This run uses the ASAP7 PDK with modified .lib files. The gates' delay, capacitance and power values were changed, so the results differ from those of the original ASAP7. The other PDK files (.lef, .gds, wire RC) are unchanged.

`src/rtl/pattern_detector_pkg.sv`:
```
// Shared types and helpers for the parametrised serial pattern detector.
package pattern_detector_pkg;

  typedef enum logic {
    S_FILL,
    S_ARMED
  } state_e;

  // Width of the fill counter, which must hold values 0..pat_w.
  function automatic int unsigned fill_width(input int unsigned pat_w);
    return $clog2(pat_w + 1);
  endfunction

endpackage

```
`src/rtl/pd_sat_counter.sv`:
```
// Saturating match counter with a sticky overflow flag; clear has priority over increment.
module pd_sat_counter #(
  parameter int unsigned CNT_W = 16
) (
  input  logic             clk_i,
  input  logic             rst_i,
  input  logic             inc_i,
  input  logic             clr_i,
  output logic [CNT_W-1:0] count_o,
  output logic             sat_o
);

  logic [CNT_W-1:0] count_q;
  logic             sat_q;

  always_ff @(posedge clk_i or posedge rst_i) begin
    if (rst_i) begin
      count_q <= '0;
      sat_q   <= 1'b0;
    end else if (clr_i) begin
      count_q <= '0;
      sat_q   <= 1'b0;
    end else if (inc_i) begin
      // At all-ones the count holds and the extra match is recorded in sat.
      if (count_q == '1) begin
        sat_q <= 1'b1;
      end else begin
        count_q <= count_q + 1'b1;
      end
    end
  end

  assign count_o = count_q;
  assign sat_o   = sat_q;

endmodule

```
`src/rtl/pattern_detector_param.sv`:
```
// Serial bit-pattern detector with run-time loadable pattern and overlap mode.
module pattern_detector_param
  import pattern_detector_pkg::*;
#(
  parameter int unsigned      PAT_W           = 5,
  parameter int unsigned      CNT_W           = 16,
  parameter logic [PAT_W-1:0] PAT_DEFAULT     = 5'b10110,
  parameter logic             OVERLAP_DEFAULT = 1'b0
) (
  input  logic             clk_i,
  input  logic             rst_i,
  input  logic             valid_i,
  input  logic             d_i,
  input  logic             cfg_load_i,
  input  logic [PAT_W-1:0] pattern_i,
  input  logic             overlap_i,
  input  logic             clear_i,
  output logic             pattern_o,
  output logic [CNT_W-1:0] count_o,
  output logic             sat_o
);

  localparam int unsigned      FILL_W    = fill_width(PAT_W);
  localparam logic [FILL_W-1:0] FILL_FULL = FILL_W'(PAT_W);

  state_e            state_q;
  logic [PAT_W-1:0]  hist_q;
  logic [FILL_W-1:0] fill_q;
  logic [PAT_W-1:0]  pat_q;
  logic              ovl_q;
  logic              pattern_q;

  logic              accept_d;
  logic [PAT_W-1:0]  hist_d;
  logic [FILL_W-1:0] fill_d;
  logic              match_d;

  // The fill counter only saturates in S_ARMED, so the state selects the saturated value.
  always_comb begin
    accept_d = valid_i & ~cfg_load_i;
    hist_d   = {hist_q[PAT_W-2:0], d_i};
    fill_d   = (state_q == S_ARMED) ? FILL_FULL : fill_q + 1'b1;
    match_d  = accept_d && (fill_d == FILL_FULL) && (hist_d == pat_q);
  end

  always_ff @(posedge clk_i or posedge rst_i) begin
    if (rst_i) begin
      state_q   <= S_FILL;
      hist_q    <= '0;
      fill_q    <= '0;
      pat_q     <= PAT_DEFAULT;
      ovl_q     <= OVERLAP_DEFAULT;
      pattern_q <= 1'b0;
    end else begin
      pattern_q <= match_d;
      if (cfg_load_i) begin
        pat_q   <= pattern_i;
        ovl_q   <= overlap_i;
        hist_q  <= '0;
        fill_q  <= '0;
        state_q <= S_FILL;
      end else if (accept_d) begin
        if (match_d && !ovl_q) begin
          hist_q  <= '0;
          fill_q  <= '0;
          state_q <= S_FILL;
        end else begin
          hist_q  <= hist_d;
          fill_q  <= fill_d;
          state_q <= (fill_d == FILL_FULL) ? S_ARMED : S_FILL;
        end
      end
    end
  end

  pd_sat_counter #(
    .CNT_W(CNT_W)
  ) u_sat_counter (
    .clk_i  (clk_i),
    .rst_i  (rst_i),
    .inc_i  (match_d),
    .clr_i  (clear_i),
    .count_o(count_o),
    .sat_o  (sat_o)
  );

  assign pattern_o = pattern_q;

endmodule

```
`config.mk`:
```
export PLATFORM = asap7
export DESIGN_NAME = pattern_detector_param
export DESIGN_NICKNAME = d
export VERILOG_FILES = /design/src/rtl/pattern_detector_pkg.sv /design/src/rtl/pd_sat_counter.sv /design/src/rtl/pattern_detector_param.sv
export SDC_FILE = /design/constraint.sdc
export NUM_CORES = 1
export LEC_CHECK = 0
export ABC_AREA = 0
export ABC_CLOCK_PERIOD_IN_PS = 372
export BC_NLDM_LIB_FILES = /design/modified/asap7sc7p5t_AO_RVT_FF_nldm_211120.lib /design/modified/asap7sc7p5t_INVBUF_RVT_FF_nldm_220122.lib /design/modified/asap7sc7p5t_OA_RVT_FF_nldm_211120.lib /design/modified/asap7sc7p5t_SIMPLE_RVT_FF_nldm_211120.lib /design/modified/asap7sc7p5t_SEQ_RVT_FF_nldm_220123.lib
export BUFFER_PORTS_ARGS = -buffer_cell BUFx2_ASAP7_75t_R
export CAP_MARGIN = 20
export CELL_PAD_IN_SITES_DETAIL_PLACEMENT = 1
export CELL_PAD_IN_SITES_GLOBAL_PLACEMENT = 1
export CORE_ASPECT_RATIO = 1.75
export CORE_MARGIN = 1
export CORE_UTILIZATION = 40
export CORNER = BC
export CTS_CLUSTER_SIZE = 10
export DETAILED_ROUTE_END_ITERATION = 16
export PLACE_DENSITY_LB_ADDON = 0.05
export SLEW_MARGIN = 20
export SYNTH_ARGS = -nofsm -noshare
export SYNTH_HDL_FRONTEND = slang
export SYNTH_HIERARCHICAL = 1
export SYNTH_MINIMUM_KEEP_SIZE = 0
export SYNTH_SLANG_ARGS = --single-unit
```
`constraint.sdc`:
```
# times in ps, capacitances in fF
create_clock -name clk_i -period 372 [get_ports clk_i]
set_clock_uncertainty 20 [all_clocks]
set_input_delay 37.2 -clock clk_i [delete_from_list [all_inputs] [get_ports clk_i]]
set_output_delay 37.2 -clock clk_i [all_outputs]
set_load 2 [all_outputs]
```
`asap7_excerpts/config.mk`:
```
# Some lines of asap7/config.mk
# The design's config.mk overrides what is set with ?=.
export DONT_USE_CELLS          = *x1p*_ASAP7* *xp*_ASAP7*
export DONT_USE_CELLS          += SDF* ICG*
export MIN_ROUTING_LAYER       ?= M2
export MIN_CLK_ROUTING_LAYER   ?= M4
export MAX_ROUTING_LAYER       ?= M7
```
`asap7_excerpts/tech.lef`:
```
# Some lines of asap7/lef/asap7_tech_1x_201209.lef
LAYER M2
  TYPE ROUTING ;
  DIRECTION HORIZONTAL ;
  WIDTH 0.018 ;
  PITCH 0.045 0.036 ;
END M2
LAYER M3
  TYPE ROUTING ;
  DIRECTION VERTICAL ;
  PITCH 0.036 ;
  WIDTH 0.018 ;
END M3
LAYER M4
  TYPE ROUTING ;
  DIRECTION HORIZONTAL ;
  PITCH 0.048 ;
  WIDTH 0.024 ;
END M4
LAYER M5
  TYPE ROUTING ;
  DIRECTION VERTICAL ;
  PITCH 0.048 ;
  WIDTH 0.024 ;
END M5
LAYER M6
  TYPE ROUTING ;
  DIRECTION HORIZONTAL ;
  PITCH 0.064 ;
  WIDTH 0.032 ;
END M6
LAYER M7
  TYPE ROUTING ;
  DIRECTION VERTICAL ;
  PITCH 0.064 ;
  WIDTH 0.032 ;
  TYPE ROUTING ;
  DIRECTION VERTICAL ;
END M7
# Some lines of asap7/lef/asap7sc7p5t_28_R_1x_220121a.lef
SITE asap7sc7p5t
  CLASS CORE ;
  SIZE 0.054 BY 0.270 ;
END asap7sc7p5t
```
`asap7_excerpts/setRC.tcl`:
```
# Some lines of asap7/setRC.tcl
# Resistance in kohm and capacitance in fF, per um of wire. Final timing uses extracted values instead.
set_layer_rc -layer M2 -resistance 4.62311E-02 -capacitance 1.84542E-01
set_layer_rc -layer M3 -resistance 3.63251E-02 -capacitance 1.53955E-01
set_layer_rc -layer M4 -resistance 2.03083E-02 -capacitance 1.89434E-01
set_layer_rc -layer M5 -resistance 1.93005E-02 -capacitance 1.71593E-01
set_layer_rc -layer M6 -resistance 1.18619E-02 -capacitance 1.76146E-01
set_layer_rc -layer M7 -resistance 1.25311E-02 -capacitance 1.47030E-01
set_wire_rc -signal -resistance 3.23151E-02 -capacitance 1.73323E-01
set_wire_rc -clock -resistance 5.13971E-02 -capacitance 1.44549E-01
```
`asap7_excerpts/modified/cells.lib`:
```
/* Modified .lib (not the original ASAP7 values) */
/* Excerpt of the modified library that the flow read. It holds, for a selection of cell families,
   the type with the most total area after synthesis of run 1. It also covers part of the worst
   setup path after layout of run 1. Some of that path's arcs have their delay table, with only the
   index points near the path's slews and loads. Of an arc's conditions, only those that set its
   delay on the path are kept. The other tables are samples, cut to their first index points. All
   files have the units and conditions of the first. Other cells, attributes and tables are omitted.
   */
/* /design/modified/asap7sc7p5t_AO_RVT_FF_nldm_211120.lib (modified) */
library (asap7sc7p5t_AO_RVT_FF_nldm_211120) {
  delay_model : table_lookup;
  capacitive_load_unit (1,ff);
  leakage_power_unit : "1pW";
  time_unit : "1ps";
  voltage_unit : "1V";
  nom_voltage : 0.77;
  lu_table_template (delay_template_7x7_x1) {
    variable_1 : input_net_transition;
    variable_2 : total_output_net_capacitance;
  }
  cell (AO21x1_ASAP7_75t_R) {
    area : 0.08748;
    leakage_power () {
      value : 100.879;
    }
    pin (Y) {
      direction : output;
      function : "(A1 * A2) + (B)";
      timing () {
        related_pin : "A2";
        timing_sense : positive_unate;
        timing_type : combinational;
        cell_rise (delay_template_7x7_x1) {
          index_1 ("20, 40, 80");
          index_2 ("0.72, 1.44");
          values ( \
            "13.8707, 15.8915", \
            "16.2191, 18.2284", \
            "19.3939, 21.4403" \
          );
        }
      }
    }
    pin (A1) {
      direction : input;
      capacitance : 0.651008;
      rise_capacitance : 0.651008;
      fall_capacitance : 0.642177;
    }
    pin (A2) {
      direction : input;
      capacitance : 0.665882;
      rise_capacitance : 0.665882;
      fall_capacitance : 0.665701;
    }
    pin (B) {
      direction : input;
      capacitance : 0.666186;
      rise_capacitance : 0.658159;
      fall_capacitance : 0.666186;
    }
  }
}
/* /design/modified/asap7sc7p5t_INVBUF_RVT_FF_nldm_220122.lib (modified) */
library (asap7sc7p5t_INVBUF_RVT_FF_nldm_211120) {
  lu_table_template (delay_template_7x7_x1) {
    variable_1 : input_net_transition;
    variable_2 : total_output_net_capacitance;
  }
  power_lut_template (power_template_7x7_x1) {
    variable_1 : input_transition_time;
    variable_2 : total_output_net_capacitance;
  }
  cell (BUFx2_ASAP7_75t_R) {
    area : 0.0729;
    leakage_power () {
      value : 110.463;
    }
    pin (Y) {
      direction : output;
      function : "A";
    }
    pin (A) {
      direction : input;
      capacitance : 0.530879;
      rise_capacitance : 0.530879;
      fall_capacitance : 0.53057;
    }
  }
  cell (BUFx3_ASAP7_75t_R) {
    area : 0.08748;
    pin (Y) {
      direction : output;
      function : "A";
      timing () {
        related_pin : "A";
        timing_sense : positive_unate;
        timing_type : combinational;
        cell_rise (delay_template_7x7_x1) {
          index_1 ("10, 20, 40");
          index_2 ("5.76, 11.52");
          values ( \
            "14.3082, 18.6069", \
            "16.5195, 20.7834", \
            "19.489, 23.8277" \
          );
        }
      }
    }
    pin (A) {
      direction : input;
      capacitance : 0.638032;
      rise_capacitance : 0.637897;
      fall_capacitance : 0.638032;
    }
  }
  cell (INVx1_ASAP7_75t_R) {
    area : 0.04374;
    leakage_power () {
      value : 39.7918;
    }
    pin (Y) {
      direction : output;
      function : "!A";
      timing () {
        related_pin : "A";
        timing_sense : negative_unate;
        timing_type : combinational;
        cell_rise (delay_template_7x7_x1) {
          index_1 ("5, 10");
          index_2 ("0.72, 1.44");
          values ( \
            "4.89066, 6.75026", \
            "6.28242, 8.33379" \
          );
        }
      }
      internal_power () {
        related_pin : "A";
        rise_power (power_template_7x7_x1) {
          index_1 ("5, 10");
          index_2 ("0.72, 1.44");
          values ( \
            "0.113963, 0.117372", \
            "0.109727, 0.111778" \
          );
        }
      }
    }
    pin (A) {
      direction : input;
      capacitance : 0.690553;
      rise_capacitance : 0.690515;
      fall_capacitance : 0.690553;
    }
  }
}
/* /design/modified/asap7sc7p5t_OA_RVT_FF_nldm_211120.lib (modified) */
library (asap7sc7p5t_OA_RVT_FF_nldm_211120) {
  lu_table_template (delay_template_7x7_x1) {
    variable_1 : input_net_transition;
    variable_2 : total_output_net_capacitance;
  }
  cell (OA211x2_ASAP7_75t_R) {
    area : 0.11664;
    pin (Y) {
      direction : output;
      function : "(A1 * B * C) + (A2 * B * C)";
      timing () {
        related_pin : "B";
        timing_sense : positive_unate;
        timing_type : combinational;
        when : "(A1 * !A2 * C)";
        cell_rise (delay_template_7x7_x1) {
          index_1 ("5, 10");
          index_2 ("1.44, 2.88");
          values ( \
            "25.5812, 29.2595", \
            "26.886, 30.5632" \
          );
        }
      }
    }
    pin (A1) {
      direction : input;
      capacitance : 0.530343;
      rise_capacitance : 0.525906;
      fall_capacitance : 0.530343;
    }
    pin (A2) {
      direction : input;
      capacitance : 0.559011;
      rise_capacitance : 0.558666;
      fall_capacitance : 0.559011;
    }
    pin (B) {
      direction : input;
      capacitance : 0.428277;
      rise_capacitance : 0.428277;
      fall_capacitance : 0.421685;
    }
    pin (C) {
      direction : input;
      capacitance : 0.438316;
      rise_capacitance : 0.438316;
      fall_capacitance : 0.430359;
    }
  }
  cell (OAI22x1_ASAP7_75t_R) {
    area : 0.1458;
    leakage_power () {
      value : 246.16;
    }
    pin (Y) {
      direction : output;
      function : "(!A1 * !A2) + (!B1 * !B2)";
    }
    pin (A1) {
      direction : input;
      capacitance : 1.17369;
      rise_capacitance : 1.15766;
      fall_capacitance : 1.17369;
    }
    pin (A2) {
      direction : input;
      capacitance : 1.30849;
      rise_capacitance : 1.30849;
      fall_capacitance : 1.30755;
    }
    pin (B1) {
      direction : input;
      capacitance : 1.0823;
      rise_capacitance : 1.08095;
      fall_capacitance : 1.0823;
    }
    pin (B2) {
      direction : input;
      capacitance : 1.22427;
      rise_capacitance : 1.22427;
      fall_capacitance : 1.20815;
    }
  }
}
/* /design/modified/asap7sc7p5t_SIMPLE_RVT_FF_nldm_211120.lib (modified) */
library (asap7sc7p5t_SIMPLE_RVT_FF_nldm_250407) {
  lu_table_template (delay_template_7x7) {
    variable_1 : input_net_transition;
    variable_2 : total_output_net_capacitance;
  }
  power_lut_template (power_template_7x7) {
    variable_1 : input_transition_time;
    variable_2 : total_output_net_capacitance;
  }
  cell (AND3x1_ASAP7_75t_R) {
    area : 0.08748;
    cell_leakage_power : 77.3788;
    leakage_power () {
      value : 77.3788;
    }
    pin (Y) {
      direction : output;
      function : "(A * B * C)";
      internal_power () {
        related_pin : "C";
        rise_power (power_template_7x7) {
          index_1 ("5, 10");
          index_2 ("0.72, 1.44, 2.88");
          values ( \
            "0.333155, 0.342202, 0.35312", \
            "0.323331, 0.332281, 0.343233" \
          );
        }
      }
    }
    pin (A) {
      direction : input;
      capacitance : 0.640256;
      rise_capacitance : 0.639374;
      fall_capacitance : 0.640256;
    }
    pin (B) {
      direction : input;
      capacitance : 0.600198;
      rise_capacitance : 0.600198;
      fall_capacitance : 0.58925;
    }
    pin (C) {
      direction : input;
      capacitance : 0.632509;
      rise_capacitance : 0.632509;
      fall_capacitance : 0.620808;
    }
  }
  cell (AND4x1_ASAP7_75t_R) {
    area : 0.10206;
    pin (Y) {
      direction : output;
      function : "(A * B * C * D)";
      timing () {
        related_pin : "B";
        timing_sense : positive_unate;
        timing_type : combinational;
        cell_rise (delay_template_7x7) {
          index_1 ("20, 40, 80");
          index_2 ("0.72, 1.44, 2.88");
          values ( \
            "30.8783, 34.7083, 41.1353", \
            "35.0044, 38.9447, 45.5097", \
            "41.1761, 45.2031, 51.8312" \
          );
        }
      }
    }
    pin (A) {
      direction : input;
      capacitance : 0.644438;
      rise_capacitance : 0.64326;
      fall_capacitance : 0.644438;
    }
    pin (B) {
      direction : input;
      capacitance : 0.601582;
      rise_capacitance : 0.601582;
      fall_capacitance : 0.59125;
    }
    pin (C) {
      direction : input;
      capacitance : 0.599869;
      rise_capacitance : 0.599869;
      fall_capacitance : 0.588619;
    }
    pin (D) {
      direction : input;
      capacitance : 0.617455;
      rise_capacitance : 0.617455;
      fall_capacitance : 0.605491;
    }
  }
  cell (NAND2x1_ASAP7_75t_R) {
    area : 0.08748;
    cell_leakage_power : 127.79;
    leakage_power () {
      value : 127.79;
    }
    pin (Y) {
      direction : output;
      function : "(!A) + (!B)";
      timing () {
        related_pin : "A";
        timing_sense : negative_unate;
        timing_type : combinational;
        cell_rise (delay_template_7x7) {
          index_1 ("5, 10, 20");
          index_2 ("0.72, 1.44");
          values ( \
            "11.2447, 14.1479", \
            "13.6213, 16.5419", \
            "17.8267, 21.3018" \
          );
        }
      }
    }
    pin (A) {
      direction : input;
      capacitance : 1.44583;
      rise_capacitance : 1.44583;
      fall_capacitance : 1.40072;
    }
    pin (B) {
      direction : input;
      capacitance : 1.44794;
      rise_capacitance : 1.44578;
      fall_capacitance : 1.44794;
    }
  }
  cell (NOR2x1_ASAP7_75t_R) {
    area : 0.08748;
    cell_leakage_power : 58.2586;
    leakage_power () {
      value : 58.2586;
    }
    pin (Y) {
      direction : output;
      function : "(!A * !B)";
      timing () {
        related_pin : "A";
        timing_sense : negative_unate;
        timing_type : combinational;
        cell_rise (delay_template_7x7) {
          index_1 ("5, 10, 20");
          index_2 ("0.72, 1.44");
          values ( \
            "5.90341, 7.54702", \
            "6.96379, 8.65986", \
            "8.3299, 10.3521" \
          );
        }
      }
    }
    pin (A) {
      direction : input;
      capacitance : 1.39448;
      rise_capacitance : 1.34752;
      fall_capacitance : 1.39448;
    }
    pin (B) {
      direction : input;
      capacitance : 1.41336;
      rise_capacitance : 1.41336;
      fall_capacitance : 1.41085;
    }
  }
  cell (OR2x2_ASAP7_75t_R) {
    area : 0.08748;
    pin (Y) {
      direction : output;
      function : "(A) + (B)";
      timing () {
        related_pin : "B";
        timing_sense : positive_unate;
        timing_type : combinational;
        cell_rise (delay_template_7x7) {
          index_1 ("20, 40, 80");
          index_2 ("1.44, 2.88");
          values ( \
            "16.3938, 18.5492", \
            "19.9485, 22.1622", \
            "24.6286, 26.947" \
          );
        }
      }
    }
    pin (A) {
      direction : input;
      capacitance : 0.510966;
      rise_capacitance : 0.499745;
      fall_capacitance : 0.510966;
    }
    pin (B) {
      direction : input;
      capacitance : 0.509117;
      rise_capacitance : 0.509117;
      fall_capacitance : 0.508609;
    }
  }
  cell (OR4x1_ASAP7_75t_R) {
    area : 0.10206;
    cell_leakage_power : 93.5574;
    leakage_power () {
      value : 93.5574;
    }
    pin (Y) {
      direction : output;
      function : "(A) + (B) + (C) + (D)";
    }
    pin (A) {
      direction : input;
      capacitance : 0.584668;
      rise_capacitance : 0.584668;
      fall_capacitance : 0.583288;
    }
    pin (B) {
      direction : input;
      capacitance : 0.546144;
      rise_capacitance : 0.535908;
      fall_capacitance : 0.546144;
    }
    pin (C) {
      direction : input;
      capacitance : 0.544977;
      rise_capacitance : 0.533703;
      fall_capacitance : 0.544977;
    }
    pin (D) {
      direction : input;
      capacitance : 0.561094;
      rise_capacitance : 0.548836;
      fall_capacitance : 0.561094;
    }
  }
  cell (TIEHIx1_ASAP7_75t_R) {
    area : 0.04374;
    cell_leakage_power : 1.27997;
    leakage_power () {
      value : 1.27997;
    }
    pin (H) {
      direction : output;
      function : "1";
    }
  }
  cell (XNOR2x2_ASAP7_75t_R) {
    area : 0.16038;
    cell_leakage_power : 322.623;
    leakage_power () {
      value : 322.623;
    }
    pin (Y) {
      direction : output;
      function : "(A * B) + (!A * !B)";
      timing () {
        related_pin : "B";
        timing_sense : negative_unate;
        timing_type : combinational;
        when : "!A";
        cell_fall (delay_template_7x7) {
          index_1 ("5, 10");
          index_2 ("1.44, 2.88");
          values ( \
            "23.332, 25.797", \
            "24.4721, 26.9322" \
          );
        }
      }
    }
    pin (A) {
      direction : input;
      capacitance : 1.158;
      rise_capacitance : 1.15114;
      fall_capacitance : 1.158;
    }
    pin (B) {
      direction : input;
      capacitance : 1.08534;
      rise_capacitance : 1.08534;
      fall_capacitance : 0.982492;
    }
  }
}
/* /design/modified/asap7sc7p5t_SEQ_RVT_FF_nldm_220123.lib (modified) */
library (asap7sc7p5t_SEQ_RVT_FF_nldm_220123) {
  lu_table_template (delay_template_7x7) {
    variable_1 : input_net_transition;
    variable_2 : total_output_net_capacitance;
  }
  power_lut_template (passive_power_template_7x1) {
    variable_1 : input_transition_time;
  }
  cell (DFFASRHQNx1_ASAP7_75t_R) {
    area : 0.37908;
    leakage_power () {
      value : 200.205;
    }
    pin (QN) {
      direction : output;
      function : "IQN";
      timing () {
        related_pin : "CLK";
        timing_sense : non_unate;
        timing_type : rising_edge;
        cell_rise (delay_template_7x7) {
          index_1 ("10, 20, 40, 80");
          index_2 ("2.88, 5.76");
          values ( \
            "71.2718, 85.689", \
            "75.3062, 89.7279", \
            "81.1594, 95.5801", \
            "88.8277, 103.24" \
          );
        }
      }
    }
    pin (CLK) {
      direction : input;
      capacitance : 0.598751;
      rise_capacitance : 0.598751;
      fall_capacitance : 0.59852;
      internal_power () {
        when : "(!D * !RESETN * !SETN * !QN)";
        rise_power (passive_power_template_7x1) {
          index_1 ("5, 10");
          values ( \
            "0.38133, 0.375812" \
          );
        }
      }
    }
    pin (D) {
      direction : input;
      capacitance : 0.741881;
      rise_capacitance : 0.741881;
      fall_capacitance : 0.738408;
    }
    pin (RESETN) {
      direction : input;
      capacitance : 0.955462;
      rise_capacitance : 0.955462;
      fall_capacitance : 0.952361;
    }
    pin (SETN) {
      direction : input;
      capacitance : 1.38571;
      rise_capacitance : 1.38291;
      fall_capacitance : 1.38571;
    }
    ff (IQN,IQNN) {
      clear : "!SETN";
      clocked_on : "CLK";
      next_state : "!D";
      preset : "!RESETN";
    }
  }
}
```
Results with the modified .lib:
Use of the excerpt's cells after synthesis of run 1.
Cells by type: DFFASRHQNx1 (count 32, area of all instances 12.131 um2); INVx1 (count 28, area of all instances 1.225 um2); AND3x1 (count 13, area of all instances 1.137 um2); AO21x1 (count 13, area of all instances 1.137 um2); NAND2x1 (count 12, area of all instances 1.050 um2); OAI22x1 (count 6, area of all instances 0.875 um2); OR4x1 (count 7, area of all instances 0.714 um2); NOR2x1 (count 7, area of all instances 0.612 um2); BUFx2 (count 6, area of all instances 0.437 um2); OA211x2 (count 3, area of all instances 0.350 um2); OR2x2 (count 4, area of all instances 0.350 um2); XNOR2x2 (count 2, area of all instances 0.321 um2); AND4x1 (count 2, area of all instances 0.204 um2); BUFx3 (count 1, area of all instances 0.087 um2); TIEHIx1 (count 2, area of all instances 0.087 um2); other types (22) (count 47, area of all instances 5.788 um2); all cells (count 185, area of all instances 26.506 um2).

Slew, load and delay along the final worst setup path of run 1. With extracted wires. A load is pins plus wire; the timer also models wire resistance, so a delay can differ from the table's value at that load.

Path kind: register to register. Clock arrival at the launching flip-flop: 30.2 ps.

Arc by arc: DFFASRHQNx1 (timing arc CLK to QN, edge in and out rise to rise, input wire delay 0.0 ps, input transition 20.3 ps, output load 4.99 fF, cell delay 85.8 ps, arrival at the output 116.0 ps); OR2x2 (timing arc B to Y, edge in and out rise to rise, input wire delay 0.2 ps, input transition 60.7 ps, output load 1.17 fF, cell delay 21.9 ps, arrival at the output 138.1 ps); XNOR2x2 (timing arc B to Y, edge in and out rise to fall, input wire delay 0.1 ps, input transition 7.9 ps, output load 2.16 fF, cell delay 25.2 ps, arrival at the output 163.4 ps); AOI21x1 (timing arc A2 to Y, edge in and out fall to rise, input wire delay 0.2 ps, input transition 10.4 ps, output load 1.38 fF, cell delay 9.2 ps, arrival at the output 172.7 ps); AND4x2 (timing arc D to Y, edge in and out rise to rise, input wire delay 0.1 ps, input transition 18.3 ps, output load 1.69 fF, cell delay 37.6 ps, arrival at the output 210.4 ps); BUFx3 (timing arc A to Y, edge in and out rise to rise, input wire delay 0.2 ps, input transition 16.8 ps, output load 10.98 fF, cell delay 18.5 ps, arrival at the output 229.1 ps); AND4x1 (timing arc B to Y, edge in and out rise to rise, input wire delay 2.8 ps, input transition 23.4 ps, output load 2.28 fF, cell delay 39.1 ps, arrival at the output 271.0 ps); AO21x1 (timing arc A2 to Y, edge in and out rise to rise, input wire delay 0.2 ps, input transition 26.8 ps, output load 0.48 fF, cell delay 14.0 ps, arrival at the output 285.2 ps); OA211x2 (timing arc B to Y, edge in and out rise to rise, input wire delay 0.0 ps, input transition 5.9 ps, output load 0.82 fF, cell delay 24.2 ps, arrival at the output 309.4 ps).

Data arrival time: 309.5 ps. Required time: 365.3 ps. Path slack: 55.8 ps.

Results with the modified .lib:
==> flow_summary.json, run 1 <==
{
  "pre_cts_ws_ps": 61.0,
  "syn_area_um2": 26.5,
  "slew_headroom": 0.630,
  "final_nets": 270,
  "cts_max_level": 2,
  "avgViaCountPerCell": 5.57,
  "antenna_cells": 0,
  "fin_setup_tns_ps": 0,
  "drtIter0Drc": 9,
  "status": "finished clean",
  "drive_gt1_frac": 0.324,
  "p_comb_frac": 0.150,
  "worst_slack_ps": 55.8,
  "register_area_um2": 12.1,
  "wl_per_cell_um": 1.64,
  "syn_to_final_growth_pct": 26.0,
  "critPathRequiredTime_ps": 365,
  "internal-power_mw": 0.139,
  "die_h_um": 12.8,
  "final.min_clock_period_ps": 316,
  "hold_class": "in -> async",
  "synth_seq_cells": 32,
  "drv_slew": 0,
  "path_clk_slew_ps": 21,
  "start_kind": "flip-flop",
  "synth_warnings": 33,
  "path_cells": "OR2x2, XNOR2x2, AOI21x1, AND4x2, BUFx3, AND4x1, AO21x1, OA211x2",
  "syn_inst": 185,
  "synth_flop_cell": "DFFASRHQNx1",
  "drv_cap": 0,
  "grt_pass1_wl_um": 905,
  "routed_wl_um": 553,
  "switching_share": 0.355,
  "die_w_um": 8.15,
  "coreArea_um2": 64.3,
  "clockBufferDepth": 2,
  "pwr-share-seq": 0.458,
  "setup_viol": 0,
  "tightest_slew_ps": 118,
  "port-buffer-count": 29,
  "ant_nets": 0,
  "placement_rows": 39,
  "die_area_um2": 104,
  "p_clk_frac": 0.392,
  "root_buffer": "BUFx2",
  "first_pass_iters": 3,
  "io_pins": 30,
  "final_area_um2": 33.4,
  "path_buf_inv": 1,
  "switchingPower_mw": 0.0766,
  "async_flop_share": 1.00,
  "peakVddDrop_mv": 1.88,
  "cts_buffers": 5,
  "crit_slowest_cell": "DFFASRHQNx1",
  "synth.avg_cell_area_um2": 0.143,
  "critical_path.top_delay_family": "simple AND/OR/NAND/NOR gates",
  "overflow": 0,
  "num_vias": 1878,
  "place_area_um2": 31.7,
  "dp_hpwl_um": 422,
  "fmax_ghz": 3.16,
  "worst-endpoint-arrival_ps": 309,
  "drc": 0,
  "max_stage_delay_ps": 86,
  "gp_congestion": 0.521,
  "power_density_nw_per_um2": 6470,
  "cts_sinks": 32,
  "multiInputGateArea_um2": 12.2,
  "grt_pass1_vias": 1958,
  "synth_cell_types": 37,
  "rsz0062_at_grt": "false",
  "start_util": 0.413,
  "fin_crit_sh": 0.850,
  "fillers": 476,
  "path_max_fanout": 12,
  "clkLatencyLatePin_ps": 32,
  "cts_tree": "built",
  "hold_viol_final": 0,
  "end_kind": "flip-flop",
  "grt_max_degree": 18,
  "track_usage": 0.0702,
  "p_leak_nw": 20.9,
  "path_class": "reg -> reg",
  "seq_area_frac_synth": 0.458
}
## Yosys cell counts, types with 5 or more instances
| library cell | number | share of area |
|---|---|---|
| OAI22x1 | 6 | 0.033 |
| INVx1 | 28 | 0.046 |
| NAND2x1 | 12 | 0.040 |
| OR4x1 | 7 | 0.027 |
| DFFASRHQNx1 | 32 | 0.46 |
| OR3x1 | 5 | 0.017 |
| AO21x1 | 13 | 0.043 |
| BUFx2 | 6 | 0.017 |
| NOR2x1 | 7 | 0.023 |
| OA21x2 | 8 | 0.031 |
| AND3x1 | 13 | 0.043 |
## layout make-up
type	instances	area share
Clock inverter	1	0.00218
Inverter	28	0.0367
Sequential cell	32	0.363
Clock buffer	7	0.0214
Tap cell	78	0.0681
Tie cell	32	0.0419
Timing Repair Buffer	45	0.0996
Multi-Input combinational cell	114	0.367
## worst paths after layout
kind	from	end	slack, ps	depth (start not counted)
worst max-delay path	fill_q[0]	u_sat_counter/count_o[6]	56	8
min in group clk_i	pattern_i[2]	pat_q[2]	2	3
worst max register to register	fill_q[0]	u_sat_counter/count_o[6]	56	8
worst min register to register	u_sat_counter/sat_o	u_sat_counter/sat_o	34	1
worst min-delay path	rst_i	pat_q[0]	0.1	3
max in group asynchronous	rst_i	pat_q[2]	268	3
## registers in the layout, summed over array words and instances (netlist names)
signal	count
ovl_q	1
u_sat_counter/sat_o	1
pat_q	5
hist_q	4
state_q	1
u_sat_counter/count_o	16
fill_q	3
pattern_o	1
## power by group through the flow
stage	clock network [mW]	registers [mW]	logic, mW
after detailed placement	0	0.102	0.0303
after CTS	0.0873	0.0990	0.0325
after global routing	0.0900	0.0993	0.0344
final	0.0846	0.0989	0.0324
after floorplan	0	0.101	0.0257
after global placement	0	0.102	0.0303
## timing repair
action,in CTS,in global routing
setup buffers,0,0
gates resized for setup,0,0
hold endpoints to repair,41,1
hold buffers,12,1
## worst register-to-register path, delay by kind of cell, from the launching register on
family,cells,stage delay [ps]
xor+xnor,1,25
flops,1,86
buf+inv,1,19
simple gates,3,102
compound gates,3,48
## metal layers
metal	track usage	wire, µm	vias up
M7	0	0	-
M6	0	0	0
M5	0.0339	27	0
M4	0.0202	21	30
M3	0.172	330	57
M2	0.113	174	1052
M1	-	-	739
## layout by cell type, fill, tap and decap left out, types with 4 or more instances in the layout
cell | synthesis | final
AND2x2 | 4 | 4
AND3x1 | 13 | 13
AO21x1 | 13 | 13
AOI21x1 | 4 | 4
BUFx2 | 6 | 47
BUFx3 | 1 | 4
DFFASRHQNx1 | 32 | 32
INVx1 | 28 | 28
NAND2x1 | 12 | 12
NOR2x1 | 7 | 7
OA21x2 | 8 | 8
OAI22x1 | 6 | 6
OR2x2 | 4 | 4
OR3x1 | 5 | 5
OR4x1 | 7 | 7
TIEHIx1 | 2 | 32
## stage by stage
stage	std cells	util	power, mW	hold WS [ps]
CTS	336	0.518	0.219	0.765
global placement	316	0.493	0.132	25.7
global route	337	0.520	0.224	0.187
finish	337	0.520	0.216	0.139
floorplan	215	-	0.127	15.0
detailed placement	316	0.493	0.132	25.5
## kinds of logic (layout without fill, tap and decap cells)
logic type | Yosys count | after routing | synth area share
simple gates | 66 | 66 | 0.241
compound gates | 42 | 42 | 0.184
buf+inv | 37 | 81 | 0.0770
flops | 32 | 32 | 0.458
xor+xnor | 6 | 6 | 0.0374
other cells | 2 | 32 | 0.00330
(Power assumes the default switching activity.)
==> run 2: changes to the inputs <==
--- a/config.mk
+++ b/config.mk
@@ -18,7 +18,8 @@
 export CORNER = BC
 export CTS_CLUSTER_SIZE = 10
 export DETAILED_ROUTE_END_ITERATION = 16
-export PLACE_DENSITY_LB_ADDON = 0.05
+export HOLD_SLACK_MARGIN = 8.0
+export PLACE_DENSITY = 0.77
 export SLEW_MARGIN = 20
 export SYNTH_ARGS = -nofsm -noshare
 export SYNTH_HDL_FRONTEND = slang
Results with the modified .lib:
==> run 2 against run 1 <==
Net effect:
- final area grew 2.4%
- first-iteration DRC count grew 67%
- critical endpoint unchanged
- routed wire length grew 2.7%
==> flow_summary.json, run 2 (synthesis gave the netlist of run 1 again) <==
{
  "tightest_slew_ps": 120,
  "path_max_fanout": 12,
  "routed_wl_um": 568,
  "clkLatencyLatePin_ps": 32,
  "peakVddDrop_mv": 1.34,
  "root_buffer": "BUFx2",
  "switching_share": 0.350,
  "final.min_clock_period_ps": 316,
  "path_class": "reg -> reg",
  "ant_nets": 0,
  "gp_congestion": 0.531,
  "port-buffer-count": 29,
  "worst_r2r_endpoint": "u_sat_counter/count_o[6]",
  "antenna_cells": 0,
  "m3WireLength_um": 338,
  "power_density_nw_per_um2": 6330,
  "die_area_um2": 104,
  "p_comb_frac": 0.159,
  "syn_to_final_growth_pct": 29.0,
  "wl_per_cell_um": 1.63,
  "end_kind": "flip-flop",
  "avgViaCountPerCell": 5.67,
  "layout_commonest_cell": "BUFx2",
  "grt_pass1_wl_um": 959,
  "crit_slowest_cell": "DFFASRHQNx1",
  "rsz0062_at_grt": "false",
  "cts_max_level": 2,
  "holdWs_ps": 11.4,
  "grt_max_degree": 18,
  "die_w_um": 8.15,
  "ctsResizeCount": 0,
  "io_pins": 30,
  "drv_cap": 0,
  "first_pass_iters": 3,
  "drc": 0,
  "start_kind": "flip-flop",
  "reg2reg_from": "fill_q[0]",
  "worst-endpoint-arrival_ps": 309,
  "cts_tree": "built",
  "cts_buffers": 5,
  "path_cells": "OR2x2, XNOR2x2, AOI21x1, AND4x2, BUFx3, AND4x1, AO21x1, OA211x2",
  "coreArea_um2": 64.3,
  "die_h_um": 12.8,
  "reg2reg_depth": 8,
  "status": "finished clean",
  "largest_reg_flops": 16,
  "max_stage_delay_ps": 85,
  "pwr-share-seq": 0.458,
  "drt-m2-wl_um": 184,
  "num_vias": 1972,
  "drive_gt1_frac": 0.352,
  "clockBufferDepth": 2,
  "p_clk_frac": 0.383,
  "reg2reg_slack_ps": 56,
  "cts_sinks": 32,
  "critPathRequiredTime_ps": 366,
  "switchingPower_mw": 0.0759,
  "dp_hpwl_um": 423,
  "grt_pass1_vias": 2043,
  "wl_m4_um": 26,
  "p_leak_nw": 21.6,
  "fin_setup_tns_ps": 0,
  "slew_headroom": 0.624,
  "hold_class": "in -> async",
  "fillers": 488,
  "path_clk_slew_ps": 22,
  "fin_crit_sh": 0.849,
  "final_nets": 281,
  "fmax_ghz": 3.17,
  "setup_viol": 0,
  "startpoint": "fill_q[0]",
  "placement_rows": 39,
  "overflow": 0,
  "start_util": 0.413,
  "internal-power_mw": 0.141,
  "drtIter0Drc": 15,
  "final_cell_mix": "BUFx2 (58), DFFASRHQNx1 (32), TIEHIx1 (32), INVx1 (28)",
  "drv_slew": 0,
  "hold_viol_final": 0,
  "track_usage": 0.0732
}
==> run 2: power groups by stage <==
stage,Combinational [mW],Sequential (mW),Clock [mW]
floorplan,0.0257,0.101,0
global placement,0.0299,0.102,0
detailed placement,0.0301,0.102,0
CTS,0.0344,0.0991,0.0843
global route,0.0365,0.0993,0.0878
finish,0.0344,0.0991,0.0830
==> run 2: worst max-delay path, delay by kind of cell (launching register included) <==
kind | cells | cell delay [ps]
compound gates | 3 | 48
flops | 1 | 85
xor+xnor | 1 | 25
simple gates | 3 | 99
buf+inv | 1 | 20
==> run 2: how the worst max path moves through the flow <==
stage | endpoint | slack [ps] | cells past startpoint
3_5_place_dp | u_sat_counter/count_o[6] | 60 | 8
6_report | u_sat_counter/count_o[6] | 56 | 8
5_1_grt | u_sat_counter/count_o[6] | 50 | 8
4_1_cts | u_sat_counter/count_o[6] | 57 | 8
2_1_floorplan | u_sat_counter/count_o[14] | 63 | 8
3_3_place_gp | u_sat_counter/count_o[13] | 64 | 8
==> run 2: area by class of cell <==
cell class	instances	area, µm²	area share
tie	32	1.40	0.0409
clock inverter	1	0.0729	0.00213
tap	78	2.27	0.0665
clock buffer	7	0.714	0.0209
multi-input combinational	114	12.2	0.358
timing repair buffer	56	4.13	0.121
inverter	28	1.22	0.0358
sequential	32	12.1	0.355
==> run 2: repair_timing <==
action	in CTS	in global routing
setup buffers	0	0
hold endpoints to repair	46	0
hold buffers	24	0
==> run 2: metrics by stage <==
step | worst slack, ps | std cells | power, mW | utilization | cell area, µm²
floorplan | 63.0 | 215 | 0.127 | - | 27.8
global placement | 64.1 | 316 | 0.132 | 0.493 | 31.7
detailed placement | 59.7 | 316 | 0.132 | 0.493 | 31.7
CTS | 57.0 | 348 | 0.218 | 0.532 | 34.2
global route | 50.3 | 348 | 0.224 | 0.532 | 34.2
finish | 56.1 | 348 | 0.217 | 0.532 | 34.2
==> run 2: routing by layer <==
layer,up-vias,share of wire,global-route usage
M4,25,0.046,0.0194
M5,0,0.033,0.0291
M7,-,0,0
M1,761,-,-
M3,70,0.60,0.177
M2,1116,0.32,0.128
M6,0,0,0
==> run 3: changes to the inputs <==
--- a/config.mk
+++ b/config.mk
@@ -6,7 +6,7 @@
 export NUM_CORES = 1
 export LEC_CHECK = 0
 export ABC_AREA = 0
-export ABC_CLOCK_PERIOD_IN_PS = 372
+export ABC_CLOCK_PERIOD_IN_PS = 305
 export BC_NLDM_LIB_FILES = /design/modified/asap7sc7p5t_AO_RVT_FF_nldm_211120.lib /design/modified/asap7sc7p5t_INVBUF_RVT_FF_nldm_220122.lib /design/modified/asap7sc7p5t_OA_RVT_FF_nldm_211120.lib /design/modified/asap7sc7p5t_SIMPLE_RVT_FF_nldm_211120.lib /design/modified/asap7sc7p5t_SEQ_RVT_FF_nldm_220123.lib
 export BUFFER_PORTS_ARGS = -buffer_cell BUFx2_ASAP7_75t_R
 export CAP_MARGIN = 20
==> constraint.sdc (replaced) <==
# times in ps, capacitances in fF
create_clock -name clk_i -period 305 [get_ports clk_i]
set_clock_uncertainty 20 [all_clocks]
set_input_delay 30.5 -clock clk_i [delete_from_list [all_inputs] [get_ports clk_i]]
set_output_delay 30.5 -clock clk_i [all_outputs]
set_load 2 [all_outputs]
Results with the modified .lib:
==> run 3 against run 2 <==
Net effect:
- utilization grew 2.5 points
- global-route usage grew 0.47 points
- via count grew 3.6%
- fmax grew 8.2%
- register-to-register slack lost 43 ps
- critical endpoint unchanged
==> flow_summary.json, run 3 (synthesis gave the netlist of run 1 again) <==
{
  "status": "finished clean",
  "fmax_ghz": 3.43,
  "fin_crit_sh": 0.957,
  "fin_util": 0.558,
  "drive_gt1_frac": 0.399,
  "gp_congestion": 0.517,
  "register_area_um2": 12.1,
  "crit_slowest_cell": "DFFASRHQNx1",
  "cts_sinks": 32,
  "final_nets": 303,
  "tightest_slew_ps": 119,
  "cts_tree": "built",
  "drtIter0Drc": 31,
  "path_max_fanout": 12,
  "peakVddDrop_mv": 1.65,
  "hold_viol_final": 0,
  "track_usage": 0.0779,
  "grt_max_degree": 18,
  "largest_reg_flops": 16,
  "die_w_um": 8.15,
  "avgViaCountPerCell": 5.54,
  "ant_nets": 0,
  "cts_max_level": 2,
  "max_stage_delay_ps": 66,
  "start_util": 0.413,
  "dp_hpwl_um": 443,
  "placement_rows": 39,
  "overflow": 0,
  "cts_buffers": 5,
  "critPathRequiredTime_ps": 298,
  "p_leak_nw": 24.1,
  "rsz0062_at_grt": "false",
  "multiInputGateArea_um2": 12.2,
  "root_buffer": "BUFx2",
  "path_cells": "OR2x2, XNOR2x2, AOI21x1, AND4x2, BUFx3, AND4x1, AO21x1, OA211x2",
  "num_vias": 2043,
  "end_kind": "flip-flop",
  "setup_viol": 0,
  "path_clk_slew_ps": 20,
  "placedCellCount": 327,
  "fin_setup_tns_ps": 0,
  "hold_class": "in -> reg",
  "die_area_um2": 104,
  "wl_per_cell_um": 1.66,
  "first_pass_iters": 3,
  "antenna_cells": 0,
  "routed_wl_um": 613,
  "clkLatencyLatePin_ps": 31,
  "start_kind": "flip-flop",
  "io_pins": 30,
  "grt_pass1_wl_mm": 1.00,
  "stdcell_count": 369,
  "slew_headroom": 0.628,
  "layout_commonest_cell": "BUFx2",
  "final_cell_mix": "BUFx2 (69), DFFASRHQNx1 (32), TIEHIx1 (32), INVx1 (28), BUFx3 (14)",
  "holdWs_ps": 9.20,
  "final.min_clock_period_ps": 292,
  "power_density_nw_per_um2": 7260,
  "ctsResizeCount": 0,
  "drv_cap": 0,
  "coreArea_um2": 64.3,
  "drc": 0,
  "die_h_um": 12.8,
  "clockBufferDepth": 2,
  "syn_to_final_growth_pct": 35.2,
  "drv_slew": 0,
  "worst-endpoint-arrival_ps": 285,
  "path_class": "reg -> reg",
  "fillers": 491,
  "port-buffer-count": 29,
  "grt_pass1_vias": 2117
}
run 3: cell count changes in the layout (fill, tap and decap cells not counted):
cell	delta
BUFx12f	-1
BUFx3	+10
INVx3	-1
BUFx2	+11
BUFx6f	+2
run 3: final cells by class:
class	instances	area share
clock buffer	7	0.0183
multi-input combinational	114	0.342
inverter	28	0.0342
tie	32	0.0391
timing repair buffer	78	0.164
sequential	32	0.339
tap	78	0.0635
run 3: power breakdown:
group	total (mW)	switching (mW)	internal, mW	leakage [nW]
Clock	0.0923	0.0600	0.0323	0.608
Sequential	0.119	0.00417	0.115	3.51
Combinational	0.0483	0.0262	0.0221	20.0
run 3: path summary, 6_finish.rpt:
kind / slack, ps / to / startpoint / cells past startpoint
setup reg to reg: 13 / u_sat_counter/count_o[6] / fill_q[0] / 8
min in group asynchronous: 11 / pat_q[2] / rst_i / 6
max in group asynchronous: 210 / state_q / rst_i / 7
hold reg to reg: 41 / state_q / state_q / 2
setup / recovery: 13 / u_sat_counter/count_o[6] / fill_q[0] / 8
hold / removal: 9 / u_sat_counter/count_o[11] / clear_i / 5
run 3: what timing repair did:
action | in CTS | in global routing
setup buffers | 0 | 0
endpoints found under the hold margin | 48 | 0
hold buffers | 35 | 0
run 3: routing by layer:
layer,vias to the layer above,global-route usage,wire (µm)
M1,803,-,-
M2,1147,0.132,188
M3,65,0.190,374
M4,28,0.0218,27
M5,0,0.0307,23
M6,0,0,0
M7,-,0,0
run 3: worst max-delay path: cells and delay by family, from the launching register on:
kind | cells | cell delay [ps]
and+or+nand+nor | 3 | 93
DFF | 1 | 66
AOI/OAI and AO/OA | 3 | 48
xor gates and xnor gates | 1 | 25
buffers and inverters | 1 | 19
run 3: per-stage QoR:
stage	power (mW)	area [µm²]	worst slack (ps)
6_report	0.260	35.8	13.1
2_1_floorplan	0.155	27.8	-1.04
3_5_place_dp	0.163	32.6	18.0
3_3_place_gp	0.162	32.6	20.4
4_1_cts	0.262	35.8	14.6
5_1_grt	0.269	35.8	6.40
